$ cat src/rtl/byte_bus_responder.sv
// byte_bus_responder: 32-byte store behind the byte computer's bus, with loader, run control and run statistics.
// Define BYTE_BUS_RESP_DUMP_EN to stream the store out on dump_* after every halt.
module byte_bus_responder #(
   parameter int ADDR_W = 5,
   parameter int DATA_W = 8,
   parameter int CYC_W  = 16
) (
   input  logic              clk,
   input  logic              rst_n,
   input  logic [ADDR_W-1:0] bus_addr,
   input  logic              bus_we,
   input  logic [DATA_W-1:0] bus_wdata,
   output logic [DATA_W-1:0] bus_rdata,
   input  logic              bus_halt,
   output logic              cpu_start,
   input  logic              ld_valid,
   input  logic [DATA_W-1:0] ld_data,
   input  logic              ld_last,
   output logic              ld_ready,
   input  logic              go,
   output logic              done,
   output logic [CYC_W-1:0]  run_cycles,
   output logic [DATA_W-1:0] wr_count,
   output logic              dump_valid,
   output logic [DATA_W-1:0] dump_data,
   input  logic              dump_ready
);
   localparam int DEPTH = 2**ADDR_W;

   typedef enum logic [2:0] {IDLE, LOAD, ARMED, RUN, HALTED} state_t;

   state_t            r_state, w_next;
   logic [DATA_W-1:0] r_mem [DEPTH];
   logic [ADDR_W-1:0] r_ptr, w_waddr;
   logic              r_live, r_start, r_done;
   logic [CYC_W-1:0]  r_cyc;
   logic [DATA_W-1:0] r_wr;
   logic              w_xfer, w_bus_wr, w_enter_run;

   // r_live keeps the loader stalled until the first edge after reset release
   assign ld_ready    = r_live && (r_state == IDLE || r_state == LOAD);
   assign w_xfer      = ld_valid && ld_ready;
   assign w_bus_wr    = (r_state == RUN) && bus_we;
   assign w_enter_run = (w_next == RUN) && (r_state != RUN);
   assign w_waddr     = w_bus_wr ? bus_addr : (r_state == IDLE ? '0 : r_ptr);
   assign bus_rdata   = r_mem[bus_addr];
   assign cpu_start   = r_start;
   assign done        = r_done;
   assign run_cycles  = r_cyc;
   assign wr_count    = r_wr;

   always_comb begin
      w_next = r_state;
      case (r_state)
         IDLE:    w_next = w_xfer ? (ld_last ? ARMED : LOAD) : (go ? RUN : IDLE);
         LOAD:    w_next = (w_xfer && (ld_last || r_ptr == '1)) ? ARMED : LOAD;
         ARMED:   w_next = go ? RUN : ARMED;
         RUN:     w_next = bus_halt ? HALTED : RUN;
         HALTED:  w_next = go ? RUN : HALTED;
         default: w_next = IDLE;
      endcase
   end

   always_ff @(posedge clk or negedge rst_n) begin
      if (!rst_n) begin
         r_state <= IDLE;
         r_ptr   <= '0;
         r_live  <= 1'b0;
         r_start <= 1'b0;
         r_done  <= 1'b0;
         r_cyc   <= '0;
         r_wr    <= '0;
         for (int i = 0; i < DEPTH; i++) r_mem[i] <= '0;
      end else begin
         r_state <= w_next;
         r_live  <= 1'b1;
         r_start <= (w_next == RUN);
         r_done  <= (w_next == HALTED);
         if (w_bus_wr || w_xfer) r_mem[w_waddr] <= w_bus_wr ? bus_wdata : ld_data;
         if (w_xfer) r_ptr <= w_waddr + 1'b1;
         if (w_enter_run) begin
            r_cyc <= '0;
            r_wr  <= '0;
         end else if (r_state == RUN) begin
            if (r_cyc != '1) r_cyc <= r_cyc + 1'b1;
            if (bus_we) r_wr <= r_wr + 1'b1;
         end
      end
   end

`ifdef BYTE_BUS_RESP_DUMP_EN
   logic              r_dump_valid, r_dump_pend;
   logic [ADDR_W-1:0] r_dump_ptr;

   // the store is frozen in HALTED, so reading it through r_dump_ptr holds dump_data stable
   always_ff @(posedge clk or negedge rst_n) begin
      if (!rst_n) begin
         r_dump_valid <= 1'b0;
         r_dump_pend  <= 1'b0;
         r_dump_ptr   <= '0;
      end else if (w_enter_run) begin
         r_dump_valid <= 1'b0;
         r_dump_pend  <= 1'b0;
      end else if (r_state == RUN && w_next == HALTED) begin
         r_dump_pend <= 1'b1;
         r_dump_ptr  <= '0;
      end else if (r_dump_pend) begin
         r_dump_pend  <= 1'b0;
         r_dump_valid <= 1'b1;
      end else if (r_dump_valid && dump_ready) begin
         r_dump_valid <= (r_dump_ptr != '1);
         r_dump_ptr   <= r_dump_ptr + 1'b1;
      end
   end

   assign dump_valid = r_dump_valid;
   assign dump_data  = r_dump_valid ? r_mem[r_dump_ptr] : '0;
`else
   logic w_unused;
   assign w_unused   = dump_ready;
   assign dump_valid = 1'b0;
   assign dump_data  = '0;
`endif
endmodule
$ cat config.mk
export PLATFORM = asap7
export DESIGN_NAME = byte_bus_responder
export DESIGN_NICKNAME = d
export VERILOG_FILES = /design/src/rtl/byte_bus_responder.sv
export SDC_FILE = /design/constraint.sdc
export NUM_CORES = 1
export LEC_CHECK = 0
export ABC_AREA = 1
export BUFFER_PORTS_ARGS = -buffer_cell BUFx2_ASAP7_75t_R
export CAP_MARGIN = 20
export CORE_MARGIN = 0.75
export CORE_UTILIZATION = 55
export CORNER = BC
export CTS_BUF_LIST = BUFx2_ASAP7_75t_R BUFx4_ASAP7_75t_R BUFx8_ASAP7_75t_R
export DETAILED_ROUTE_END_ITERATION = 12
export GPL_ROUTABILITY_DRIVEN = 1
export PLACE_DENSITY = 0.77
export SYNTH_ARGS = -nofsm -noshare
export SYNTH_HDL_FRONTEND = slang
export SYNTH_SLANG_ARGS = --single-unit
$ cat constraint.sdc
# times in ps, capacitances in fF
create_clock -name clk -period 237 [get_ports clk]
set_input_delay 23.7 -clock clk [delete_from_list [all_inputs] [get_ports clk]]
set_output_delay 23.7 -clock clk [all_outputs]
set_load 5 [all_outputs]
Word level (Yosys, flattened, before mapping):

Index checks and enable logic that the tools add are counted.

* bits in registers: 291
* input port bits: 29
* output and inout port bits: 44

* add/subtract/negate cells: 3
* magnitude comparators: 3
* equal/unequal tests: 9
* multiplexer cells: 23
* bitwise gates (word level): 2
* reductions and logical operators: 15

Operators by type and width (number)
* $bwmux W256: 1
* $mux W8: 7
* $mux W16: 3
* $bmux W8 S5: 1
* $demux W8 S5: 1
* $add A16 B1 Y16 const B: 1
* $ne A16 B16 Y1 const B: 1
* $pmux W3 S5: 1
* $ge A6 B6 Y1 const B: 2
* $not A5 Y6: 2
* $mux W5: 2
* $eq A3 B2 Y1 const B: 3
* $add A8 B1 Y8 const B: 1
* $mux W2: 4
* $eq A3 B3 Y1 const B: 2
* $logic_and A1 B1 Y1: 6
* $lt A6 B1 Y1 const B: 1
* $mux W3: 2
* $reduce_bool A2 Y1: 3
* $add A5 B1 Y5 const B: 1
* $eq A5 B5 Y1 const B: 1
* $reduce_and A2 Y1: 2
* $eq A3 B1 Y1 const B: 1
* $logic_not A3 Y1: 1
* other kinds (3): 5

Longest topological paths before layout:

* depth after elaboration: 11
* gate-level depth with buffers: 14
* depth with buffers taken out: 11

Least setup slack after synthesis:

No wires, ideal clock.

* path kind: reg2reg
* start point: reg, netlist name done
* end point: reg r_mem[92] (netlist bit)
* library setup time: 15.4 ps
* arrival time: 261.0 ps
* data required time: 221.6 ps
* path slack: -39.4 ps
* cell stages (with the launch flop): 14
* path buffers: 3
* cell sequence: DFFASRHQNx1 > INVx4 > NOR2x2 > NAND3x2 > BUFx12f > NAND2x1 > NAND2x2 > NOR2x2 > AND2x4 > INVx2 > BUFx6f > BUFx3 > OAI21x1 > OAI21x1

RTL lines
* to (signal, indexed assignment): line 79 `if (w_bus_wr || w_xfer) r_mem[w_waddr] <= w_bus_wr ? bus_wdata : ld_data;`
* to (decl): line 33 `logic [DATA_W-1:0] r_mem [DEPTH];`

==> flow_summary.json <==
{
  "drive_gt1_share_pct": 23.8,
  "diodes": 0,
  "synth-seq-area-share_pct": 41.8,
  "synth_fa_ha_area_share_pct": 0,
  "dp_hpwl_um": 4340,
  "first_global_vias": 17800,
  "die_h_um": 23.4,
  "synth.avg_cell_area_um2": 0.135,
  "start_util_pct": 55.7,
  "period_needed_ps": 264,
  "status": "finished with violations",
  "worst_setup_path_start_kind": "register",
  "gp_routability_congestion": 0.608,
  "grt_first_pass_wirelength_um": 9540,
  "numPlacedInstances": 2515,
  "timing.critical_path.slowest_cell_delay_ps": 46,
  "route.detailed.drc": 0,
  "p_per_area_nw_per_um2": 26800,
  "yosys_register_bits": 290,
  "synth_xor_xnor_area_share_pct": 0.792,
  "critical-path-top-delay-family": "simple AND/OR/NAND/NOR gates",
  "hold_slack_ps": 4.88,
  "finalNetCount": 2522,
  "worstSkewPairLatency_ps": 64,
  "path_buf_inv": 6,
  "min_period_over_period_pct": 112,
  "cp_slowest_cell": "DFFASRHQNx1",
  "setup.worst_path.class": "reg -> reg",
  "final_common_cell": "OAI21x1",
  "clockPowerShare_pct": 18.4,
  "fp-row-count": 80,
  "drtIter0Drc": 510,
  "cts-root-buf": "BUFx8",
  "clkTransAtPathRegs_ps": 12,
  "post_synth_and_or_nand_nor_area_fraction_pct": 14.5,
  "largest_family_of_logic_cells_by_synthesized_area": "compound AO/OA/AOI/OAI gates",
  "final_cell_count_no_fill": 2676,
  "buffer_ports.inserted": 62,
  "final-max-slew-violation-count": 0,
  "detail_route.vias_per_cell": 7.38,
  "yosys_warnings": 1,
  "postLayoutSetupSlackWorst_ps": -27.3,
  "boundaryPins": 73,
  "worstPathCellList": "BUFx3 > INVx4 > BUFx4f > NOR3x2 > NAND3x1 > NAND2x2 > BUFx6f > NAND2x2 > NOR2x2 > BUFx6f > NAND2x2 > BUFx6f > NAND2x1 > OAI21x1",
  "post_drt_wl_per_cell_um": 2.33,
  "routed-via-count": 19700,
  "totalWireLength_um": 6240,
  "internal_power_mw": 5.06,
  "setup_repair_after_global_routing_missed_its_margin": "yes",
  "dp_worst_setup_slack_ps": -33.3,
  "worst_setup_path_end_kind": "register",
  "final_hold_viol_count": 0,
  "syn_inst": 1947,
  "cap_viol_max_count": 0,
  "dpl-instance-area_um2": 297,
  "critPathArrivalTime_ps": 313,
  "p_total_mw": 8.67,
  "detail_route.first_pass.iterations": 4,
  "grt_use_total_pct": 13.4,
  "fill_cells": 2178,
  "die-area_um2": 546,
  "power.sequential.fraction_pct": 29.2,
  "syn_area_um2": 263,
  "final_setup_vio_count": 286,
  "swShare_pct": 41.6,
  "cts.path.max_buffers": 3,
  "hold_class": "in -> async",
  "globalRoute.totalOverflow": 0,
  "power.static_leakage_nw": 180,
  "post-route-cell-area_um2": 323,
  "power.share.combinational_pct": 52.5,
  "cts_max_level": 2,
  "net-switching-power_mw": 3.61,
  "number_of_nets_with_antenna_violations_after_routing": 0,
  "layout.cells.most_common_list": "OAI21x1, TIEHIx1, INVx1, DFFASRHQNx1, AO21x1",
  "required_ps": 286,
  "vdd_ir_drop_max_uv": 9970,
  "fp.dieW_um": 23.4,
  "cts_inserted_buffers": 35,
  "cts.sink_count": 290,
  "maxSlewHeadroom_pct": 24.8,
  "synth_compound_gate_area_share_pct": 32.3,
  "tritoncts": "done",
  "maximum_number_of_pins_on_one_net_before_global_route_repair": 60,
  "failed_checks": "setup timing",
  "placeableCoreArea_um2": 472,
  "cp_max_fo": 7,
  "area.growth.synth_to_final_pct": 22.9,
  "max_freq_ghz": 3.78,
  "worst-slew-pin-transition_ps": 241,
  "final.setup_skew_ps": 3.66,
  "number_of_different_library_cells_in_the_post_synthesis_netlist": 35
}
routing by layer:
layer / track usage [%] / wire [um]
M2: 32.1 / 2000
M3: 28.2 / 3250
M4: 3.33 / 885
M5: 1.82 / 98
M6: 0 / 1
M7: 0 / 0
per-stage QoR:
stage	util (%)	setup TNS [ps]
final	68.5	-5083
after global placement	62.9	-4063
after global routing	68.5	-7010
after CTS	67.2	-4004
after detailed placement	62.9	-5339
after floorplan	-	-6259
kinds of logic (layout without fill, tap and decap cells):
family,after synthesis,count (layout)
buf+inv,481,752
simple gates,369,369
flops,290,290
xor+xnor,13,13
other cells,2,300
compound gates,792,792
power groups by stage:
stage | registers [mW] | clock network (mW) | logic, mW
floorplan | 2.53 | 0 | 3.31
detailed placement | 2.56 | 0 | 3.98
global placement | 2.55 | 0 | 3.93
global route | 2.55 | 1.66 | 4.71
CTS | 2.53 | 1.60 | 4.29
finish | 2.53 | 1.59 | 4.55
synth_stat cells:
library cell	n	area, um2
AND5x1	1	0.117
NOR3x1	28	4.49
BUFx2	112	8.16
NOR3x2	1	0.292
AO21x1	269	23.5
AND2x2	15	1.31
AND3x1	43	3.76
NOR2x1	109	9.54
NAND2x2	25	3.65
XOR2x2	13	2.08
DFFASRHQNx1	290	110
TIEHIx1	1	0.0437
OR3x1	2	0.175
AO32x1	1	0.117
OAI21x1	382	44.6
AND4x1	2	0.204
AND3x4	1	0.204
INVx2	10	0.583
TIELOx1	1	0.0437
INVx1	310	13.6
AND2x4	1	0.146
BUFx3	22	1.92
BUFx12f	1	0.262
INVx3	1	0.0729
BUFx6f	16	2.33
NOR2x2	5	0.729
NAND2x1	109	9.54
NAND3x1	17	2.73
NAND3x2	2	0.583
AOI211x1	17	2.97
OR4x1	8	0.816
AOI21x1	87	10.1
INVx4	3	0.262
OA21x2	36	3.67
BUFx4f	6	0.700
path summary, 6_finish.rpt:
check / from / to / slack [ps] / depth (start not counted)
max: done$_DFF_PN0_ / r_mem[194]$_DFFE_PN0P_ / -27 / 14
min: rst_n / r_mem[178]$_DFFE_PN0P_ / 5 / 4
max reg2reg: done$_DFF_PN0_ / r_mem[194]$_DFFE_PN0P_ / -27 / 14
min reg2reg: wr_count[1]$_DFFE_PN0P_ / wr_count[1]$_DFFE_PN0P_ / 43 / 1
max in group asynchronous: rst_n / r_mem[156]$_DFFE_PN0P_ / 144 / 4
min in group clk: ld_data[2] / r_mem[42]$_DFFE_PN0P_ / 7 / 5
flip-flops by register name, summed over array words and instances (netlist names):
register and cells:
r_mem 256, run_cycles 16, wr_count 8, r_ptr 5, r_state 2, cpu_start 1
done 1, r_live 1
tightest hold or removal path, stage by stage:
cell and delay [ps]:
BUFx2 10, BUFx2 12, BUFx6f 15, BUFx6f 24
cell type report:
cell class / instances / area, um2 / share of cell area (%)
tie: 300 / 13.1 / 4.06
multi-input combinational: 1174 / 128 / 39.7
clock buffer: 53 / 8.56 / 2.65
clock inverter: 7 / 0.423 / 0.131
sequential: 290 / 110 / 34.0
tap: 160 / 4.67 / 1.44
timing repair buffer: 368 / 43.2 / 13.4
inverter: 324 / 15.1 / 4.67
repair_timing:
action	in CTS	in global routing
hold buffers	12	0
setup buffers	50	27
gates cloned	9	11
gates resized for setup	104	74
hold endpoints to repair	63	0
endpoints found under the setup margin	288	291
pin swaps	63	100
(Power assumes the default switching activity.)
